--- config.mk ---
export PLATFORM = asap7
export DESIGN_NAME = instr_issue
export DESIGN_NICKNAME = d
export VERILOG_FILES = /design/src/rtl/instr_issue.sv
export SDC_FILE = /design/constraint.sdc
export NUM_CORES = 1
export LEC_CHECK = 0
export ABC_AREA = 1
export BUFFER_PORTS_ARGS = -buffer_cell BUFx2_ASAP7_75t_R
export CORE_UTILIZATION = 35
export CORNER = TC
export CTS_CLUSTER_DIAMETER = 5
export DETAILED_ROUTE_END_ITERATION = 8
export GPL_TIMING_DRIVEN = 0
export PLACE_DENSITY_LB_ADDON = 0.2
export SYNTH_ARGS = -nofsm -noshare
export SYNTH_HDL_FRONTEND = slang
export SYNTH_SLANG_ARGS = --single-unit
--- constraint.sdc ---
# times in ps, capacitances in fF
create_clock -name clk -period 245 [get_ports clk]
set_input_delay 49 -clock clk [delete_from_list [all_inputs] [get_ports clk]]
set_output_delay 49 -clock clk [all_outputs]
set_load 2 [all_outputs]
--- src/rtl/instr_issue.sv ---
// -----------------------------------------------------------------------------
// instr_issue
//   Sits upstream of the control FSM. Buffers 16-bit instructions in a small
//   FIFO and holds the instruction being executed in the instruction register
//   (IR). It starts the controller with a one-cycle s pulse and keeps IR
//   stable until the controller signals completion with w. It also decodes IR
//   fields and maps the controller's one-hot nsel onto the register-file
//   readnum/writenum ports.
//
//   Optional feature macro: ISSUE_ILLEGAL_TRAP_EN
//     When defined, popped words whose {opcode,op} is not legal are dropped
//     rather than issued, and the sticky err_illegal output is raised.
//
// Ports
//   clk       in   rising-edge clock
//   reset     in   asynchronous active-low reset
//   in_valid  in   producer offers in_instr
//   in_instr  in   16-bit instruction word
//   in_ready  out  FIFO can accept a word (not full)
//   w         in   controller completion pulse
//   nsel      in   controller one-hot select {Rn,Rd,Rm}
//   s         out  one-cycle start pulse to the controller
//   opcode    out  IR[15:13]
//   op        out  IR[12:11]
//   ALUop     out  IR[12:11]
//   shift     out  IR[4:3]
//   sximm8    out  sign-extended IR[7:0]
//   sximm5    out  sign-extended IR[4:0]
//   readnum   out  register number selected by nsel
//   writenum  out  register number selected by nsel
//   busy      out  an instruction is starting or executing
//   fifo_cnt  out  FIFO occupancy 0..DEPTH
//   err_illegal out (ISSUE_ILLEGAL_TRAP_EN only) sticky illegal-word flag
// -----------------------------------------------------------------------------
module instr_issue #(
    parameter int DEPTH = 4,
    parameter int AW    = 2
) (
    input  logic          clk,
    input  logic          reset,
    input  logic          in_valid,
    input  logic [15:0]   in_instr,
    output logic          in_ready,
    input  logic          w,
    input  logic [2:0]    nsel,
    output logic          s,
    output logic [2:0]    opcode,
    output logic [1:0]    op,
    output logic [1:0]    ALUop,
    output logic [1:0]    shift,
    output logic [15:0]   sximm8,
    output logic [15:0]   sximm5,
    output logic [2:0]    readnum,
    output logic [2:0]    writenum,
    output logic          busy,
`ifdef ISSUE_ILLEGAL_TRAP_EN
    output logic          err_illegal,
`endif
    output logic [AW:0]   fifo_cnt
);

    typedef enum logic [1:0] {
        S_IDLE  = 2'd0,
        S_START = 2'd1,
        S_EXEC  = 2'd2
    } state_t;

    localparam logic [AW:0] FULL_CNT = DEPTH[AW:0];

    state_t          state_reg, state_next;
    logic [15:0]     mem [DEPTH];
    logic [AW-1:0]   wptr_reg, rptr_reg;
    logic [AW:0]     cnt_reg;
    logic [15:0]     ir_reg;
    logic [15:0]     head;
    logic            full, push, pop_en, head_legal, load_ir;
    logic [2:0]      regsel;

    assign full     = (cnt_reg == FULL_CNT);
    assign in_ready = ~full;
    // Acceptance depends only on full; a same-cycle pop never frees a slot early.
    assign push     = in_valid & ~full;
    assign head     = mem[rptr_reg];
    assign pop_en   = ((state_reg == S_IDLE) | ((state_reg == S_EXEC) & w))
                      & (cnt_reg != '0);

`ifdef ISSUE_ILLEGAL_TRAP_EN
    assign head_legal = ((head[15:13] == 3'b110) &
                         ((head[12:11] == 2'b10) | (head[12:11] == 2'b00)))
                      | (head[15:13] == 3'b101);
`else
    assign head_legal = 1'b1;
`endif

    // A popped word is only loaded into IR (and issued) when legal; an illegal
    // word is consumed from the FIFO and discarded.
    assign load_ir = pop_en & head_legal;

    // FIFO storage: no reset, contents are qualified by the pointers/count.
    always_ff @(posedge clk) begin
        if (push) begin
            mem[wptr_reg] <= in_instr;
        end
    end

    always_ff @(posedge clk or negedge reset) begin
        if (!reset) begin
            wptr_reg  <= '0;
            rptr_reg  <= '0;
            cnt_reg   <= '0;
            ir_reg    <= 16'h0000;
            state_reg <= S_IDLE;
        end else begin
            state_reg <= state_next;
            if (push) begin
                wptr_reg <= wptr_reg + 1'b1;
            end
            if (pop_en) begin
                rptr_reg <= rptr_reg + 1'b1;
            end
            if (load_ir) begin
                ir_reg <= head;
            end
            case ({push, pop_en})
                2'b10:   cnt_reg <= cnt_reg + 1'b1;
                2'b01:   cnt_reg <= cnt_reg - 1'b1;
                default: cnt_reg <= cnt_reg;
            endcase
        end
    end

`ifdef ISSUE_ILLEGAL_TRAP_EN
    always_ff @(posedge clk or negedge reset) begin
        if (!reset) begin
            err_illegal <= 1'b0;
        end else if (pop_en & ~head_legal) begin
            err_illegal <= 1'b1;
        end
    end
`endif

    always_comb begin
        state_next = state_reg;
        case (state_reg)
            S_IDLE:  if (load_ir) state_next = S_START;
            S_START: state_next = S_EXEC;
            // On completion either issue the next word back-to-back or go
            // idle (also when the next word was dropped as illegal).
            S_EXEC:  if (w) state_next = load_ir ? S_START : S_IDLE;
            default: state_next = S_IDLE;
        endcase
    end

    assign s        = (state_reg == S_START);
    assign busy     = (state_reg != S_IDLE);
    assign fifo_cnt = cnt_reg;

    assign opcode = ir_reg[15:13];
    assign op     = ir_reg[12:11];
    assign ALUop  = ir_reg[12:11];
    assign shift  = ir_reg[4:3];
    assign sximm8 = {{8{ir_reg[7]}}, ir_reg[7:0]};
    assign sximm5 = {{11{ir_reg[4]}}, ir_reg[4:0]};

    always_comb begin
        regsel = 3'b000;
        case (nsel)
            3'b100:  regsel = ir_reg[10:8];
            3'b010:  regsel = ir_reg[7:5];
            3'b001:  regsel = ir_reg[2:0];
            default: regsel = 3'b000;
        endcase
    end

    assign readnum  = regsel;
    assign writenum = regsel;

endmodule
## Word level (Yosys, flattened, before mapping)

Memory sizes are Yosys's and may differ from the RTL's. A register that Yosys moved wholly into a read port is not among the register bits.
Cells that the tools add are included.

| cells by class | value |
|---|---|
| add/sub/neg operators | 4 |
| equality and inequality tests | 10 |
| muxes and demuxes | 8 |
| bitwise gates (word level) | 5 |
| reduce and logical (&&, ||, !) cells | 6 |

Operators by type and width:

| cell | number |
|---|---|
| 3-bit case mux with 3 select lines | 1 |
| 3-bit == test (second input constant) | 2 |
| 2-bit case mux with 3 select lines | 1 |
| 3-bit case mux with 2 select lines | 1 |
| 2-bit by 1-bit adder with 2-bit output (second input constant) | 2 |
| 2-bit by 1-bit == test with 1-bit output (second input constant) | 2 |
| 2-bit == test (second input constant) | 2 |
| 2-bit 2-to-1 mux | 2 |
| 2-bit inequality test (second input constant) | 2 |
| 2-bit nonzero test | 2 |
| 3-bit by 1-bit adder with 3-bit output (second input constant) | 1 |
| 1-bit bitwise AND | 3 |
| 3-bit by 1-bit == test with 1-bit output (second input constant) | 1 |
| 3-bit by 2-bit == test with 1-bit output (second input constant) | 1 |
| 1-bit 2-to-1 mux | 3 |
| 3-bit nonzero test | 1 |
| 3-bit by 1-bit subtractor with 3-bit output (second input constant) | 1 |
| 2-bit logical NOT | 1 |
| 2-bit AND reduction | 1 |
| 1-bit logical NOT | 1 |
| 1-bit inverter | 1 |
| 1-bit bitwise OR | 1 |

| storage, ports and cells | value |
|---|---|
| bits in registers | 9 |
| RAM bits | 64 |
| output and inout port bits | 53 |
| word-level logic and storage cells | 38 |
| memories | 1 |

Memories:

| name | words | bits a word | read ports | clocked after Yosys merged registers in | wr ports | line | text |
|---|---|---|---|---|---|---|---|
| mem | 4 | 16 | 1 | 1 | 1 | 71 | `logic [15:0] mem [DEPTH];` |

## Longest topological paths before layout

| depth | value |
|---|---|
| word-level depth | 7 |
| depth in mapped cells | 8 |
| depth with buffers taken out | 6 |

## Worst setup path before layout

OpenSTA, ideal clock, no wires.

| timing | value |
|---|---|
| path kind | flip-flop to flip-flop |
| from | register cnt_reg[0] (netlist: fifo_cnt[0]) |
| to | memory mem[1][1] |
| data arrival time | 247.3 ps |
| required time | 227.0 ps |
| slack | -20.3 ps |
| stages on the path, launching flop included | 9 |
| clock period less this slack | 265.3 ps |
| path through | DFFASRHQNx1 -> BUFx6f -> NAND2x2 -> OAI21x1 -> NOR2x2 -> NAND2x2 -> BUFx3 -> NAND2x1 -> OA21x2 |

| on the way | value |
|---|---|
| longest elaborated chain between the ends | 5 |

Ends and longest elaborated chain:

| item | line | text |
|---|---|---|
| start, declared | 73 | `logic [AW:0] cnt_reg;` |
| start signal, assigned | 125 | `2'b10: cnt_reg <= cnt_reg + 1'b1;` |
| start signal, assigned | 126 | `2'b01: cnt_reg <= cnt_reg - 1'b1;` |
| start signal, assigned | 127 | `default: cnt_reg <= cnt_reg;` |
| 3-bit == test | 79 | `assign full = (cnt_reg == FULL_CNT);` |
| 1-bit inverter | 82 | `assign push = in_valid & ~full;` |
| 1-bit bitwise AND | 82 |  |
| 1-bit 2-to-1 mux | 101 | `if (push) begin` |
| 1-bit 2-to-1 mux (not written as such) | 102 | `mem[wptr_reg] <= in_instr;` |
| end, declared | 71 |  |

No other way between the ends.

## Final worst setup path

| timing | value |
|---|---|
| from | register ir_reg[8] (read register of mem) |
| to | output writenum[0] |

| on the way | value |
|---|---|
| longest elaborated chain between the ends | 1 |

Ends and longest elaborated chain:

| item | line | text |
|---|---|---|
| start, declared | 74 | `logic [15:0] ir_reg;` |
| 3-bit case mux with 3 select lines | 167 | `case (nsel)` |
| end, declared | 54 | `output logic [2:0] writenum,` |

No other way between the ends.

==> metrics.yaml <==
outcome: "finished with violations"
failed_checks: "setup timing"
worstPathArrival_ps: 228
async_flop_share_pct: 28.1
antennaDiodeCount: 0
drc_errors: 0
seq_area_um2: 28.1
drive_gt1_share_pct: 52.2
p_leak_uw: 0.0912
worstReg2RegStart: "fifo_cnt[0]"
post-dp-hpwl_um: 1020
num_io_pins: 76
syn2layout_area_growth_pct: 44.5
routed_wl_um: 1600
fp.dieH_um: 15.8
power.share.clock_pct: 7.8
p_per_area_mw_per_mm2: 36500
tightest_slew_ps: 118
syn-cell-area_um2: 66.5
num_vias: 4851
fin_skew_ps: 3.72
layoutNonFillerInstCount: 813
crit_path_top_delay_cell: "DFFASRHQNx1"
rr_worst_depth: 9
dp_slack_ps: -39.9
comb_power_share_pct: 65.6
rsz0062_at_grt: "true"
cts-root-buf: "BUFx4"
post-route-period-util_pct: 113
finalWorstSetupSlack_ps: -32.2
p_sw_share_pct: 36.9
syn_area_per_cell_um2: 0.126
vias_per_cell: 5.97
cts_inserted_buffers: 9
gp_congestion: 0.542
period_minus_slack_ps: 277
grt_max_degree: 26
clock-sinks: 89
start_util_pct: 35.9
power_uw: 3510
crit_path_start_kind: "flop"
synth_top_area_share_pct: 28.1
grt_usage_pct: 7.72
cts_max_level: 3
design.core.area_um2: 185
p_sw_uw: 1290
r2r-end: "mem[0][0]"
path_cells: "INVx1, AND4x1, AO221x1, BUFx3, BUFx6f"
yosys_warnings: 1
rrSetupSlack_ps: -25
drt-initial-drc-count: 61
hold_path_depth: 2
clock.fmax_mhz: 3610
cp_slowest_stage_delay_ps: 59
min_to: "mem[1][8]"
largest_reg_flops: 64
hp-class: "in2reg"
min-delay-start: "in_instr[8]"
internal_power_uw: 2210
maxSlewViolCount: 0
insertion_delay_ps: 65
synth_cells: 527
portBuffers: 75
grt_pass1_vias: 4471
ir_drop_v: 0.00845
drt-pass1-iter-count: 3
die_area_um2: 249
num_rows: 50
maxCapViolations: 0
fillers: 912
ant_nets: 0
max-clock-path-buffers: 2
p_seq_share_pct: 26.6
num-nets-final: 731
ys_ff_latch: 89
synthTopCellsByArea: "DFFHQNx1 (28%), DFFASRHQNx1 (14%), NAND2x1 (8.7%)"
end_kind: "primary output"
path_class: "reg2out"
yosysTopAreaCell: "DFFHQNx1"
ys_seq_area_share_pct: 42.3
grt_pass1_wl_um: 2360
post_drt_wl_per_cell_um: 1.96
synth_top_flop_cell: "DFFHQNx1"
required_ps: 196
die_w_um: 15.8
relSlewSlack_pct: 63.3
overflow: 0
synthDistinctLibCells: 29
cts_tree: "done"
placed_cells: 726
path_clk_slew_ps: 26
multi_input_area_um2: 32.2
worst-path-max-fanout: 2
finalHoldViolCount: 0
finalSetupViolCount: 97
-- layout by cell type, fill, tap and decap left out, types with 2 or more instances in the layout --
master	netlist	routed
AND3x1	2	2
BUFx12f	1	18
AND4x1	3	3
NAND2x1	66	25
BUFx3	9	52
OR3x1	2	2
INVx1	74	62
AOI22x1	2	2
TIEHIx1	1	25
AOI21x1	19	19
DFFHQNx1	64	64
DFFASRHQNx1	25	25
BUFx6f	2	82
NAND3x1	4	3
NOR2x1	36	24
XOR2x2	6	6
OA21x2	47	47
BUFx2	57	66
AO21x2	3	3
AO21x1	45	45
BUFx4	0	9
AO221x1	3	3
NAND2x2	3	44
AND2x2	9	8
INVx3	0	3
OAI21x1	35	35
NOR2x2	1	13
INVx2	1	10
BUFx8	0	3
INVx5	0	2
BUFx4f	5	2
-- power by group through the flow --
stage | registers, uW | logic (uW) | clock network [uW]
finish | 934 | 2300 | 274
global placement | 937 | 1610 | 0
CTS | 921 | 2020 | 278
floorplan | 927 | 1330 | 0
detailed placement | 938 | 1620 | 0
global route | 946 | 2390 | 292
-- synth_stat cells, types with 5 or more instances --
library cell / instances
INVx1: 74
BUFx3: 9
OA21x2: 47
NOR2x1: 36
AND2x2: 9
BUFx4f: 5
OAI21x1: 35
XOR2x2: 6
DFFHQNx1: 64
AOI21x1: 19
NAND2x1: 66
AO21x1: 45
BUFx2: 57
DFFASRHQNx1: 25
-- critical path: cells and delay by family (launching register included) --
| family | cells | cell delay, ps |
|---|---|---|
| AO/OA/AOI/OAI | 1 | 24 |
| flip-flops | 1 | 59 |
| buffers and inverters | 3 | 51 |
| AND/OR/NAND/NOR | 1 | 29 |
-- through the flow --
stage	util, %	hold WS [ps]	instance area (um2)	TNS, ps
6_report	51.9	5.29	96.1	-1491
5_1_grt	51.9	0.0863	96.1	-2318
4_1_cts	48.2	2.90	89.3	-2093
3_5_place_dp	41.9	53.1	77.6	-2168
3_3_place_gp	41.9	52.5	77.6	-2001
2_1_floorplan	-	27.8	69.2	-625
-- cell type report --
type / instances / share of cell area, %
timing repair inverter: 2 / 0.197
tie: 25 / 1.14
clock buffer: 15 / 1.87
inverter: 75 / 3.69
timing repair buffer: 144 / 16.9
buffer: 74 / 10.2
sequential: 89 / 29.3
tap: 100 / 3.03
clock inverter: 1 / 0.0758
multi-input combinational: 288 / 33.5
-- cells by family (layout without fill, tap and decap cells) --
family	count (synthesis)	count (layout)	share of synthesized area, %
AO/OA/AOI/OAI	155	155	24.4
buffers and inverters	149	311	14.1
AND/OR/NAND/NOR	127	127	17.7
flip-flops	89	89	42.3
XOR/XNOR	6	6	1.45
other	1	25	0.0658
-- per-layer routing --
metal  share of wire [%]  track usage (%)  up-vias  wire, um
M6                     0                0        0         0
M3                    50             15.8      210       801
M4                   7.4             1.81       34       118
M2                    40             17.6     2658       636
M5                   2.4             2.35        0        39
M1                     -                -     1949         -
M7                     0                0        -         0
-- worst max path at each step --
stage | startpoint | end | slack, ps | depth (start not counted)
finish | ir_reg[8] | writenum[0] | -32 | 5
global route | ir_reg[8] | writenum[0] | -43 | 5
CTS | ir_reg[8] | writenum[0] | -33 | 5
detailed placement | fifo_cnt[1] | mem[3][3] | -40 | 8
global placement | fifo_cnt[0] | mem[3][4] | -38 | 8
floorplan | fifo_cnt[0] | mem[3][11] | -16 | 8
-- repair_timing --
item,4_1_cts,5_1_grt
hold buffers,1,0
endpoints found under the hold margin,25,0
setup endpoints to repair,114,131
setup buffers,32,23
pin swaps,10,16
resized for setup,160,101
cloned,11,5
(Power assumes the default switching activity.)
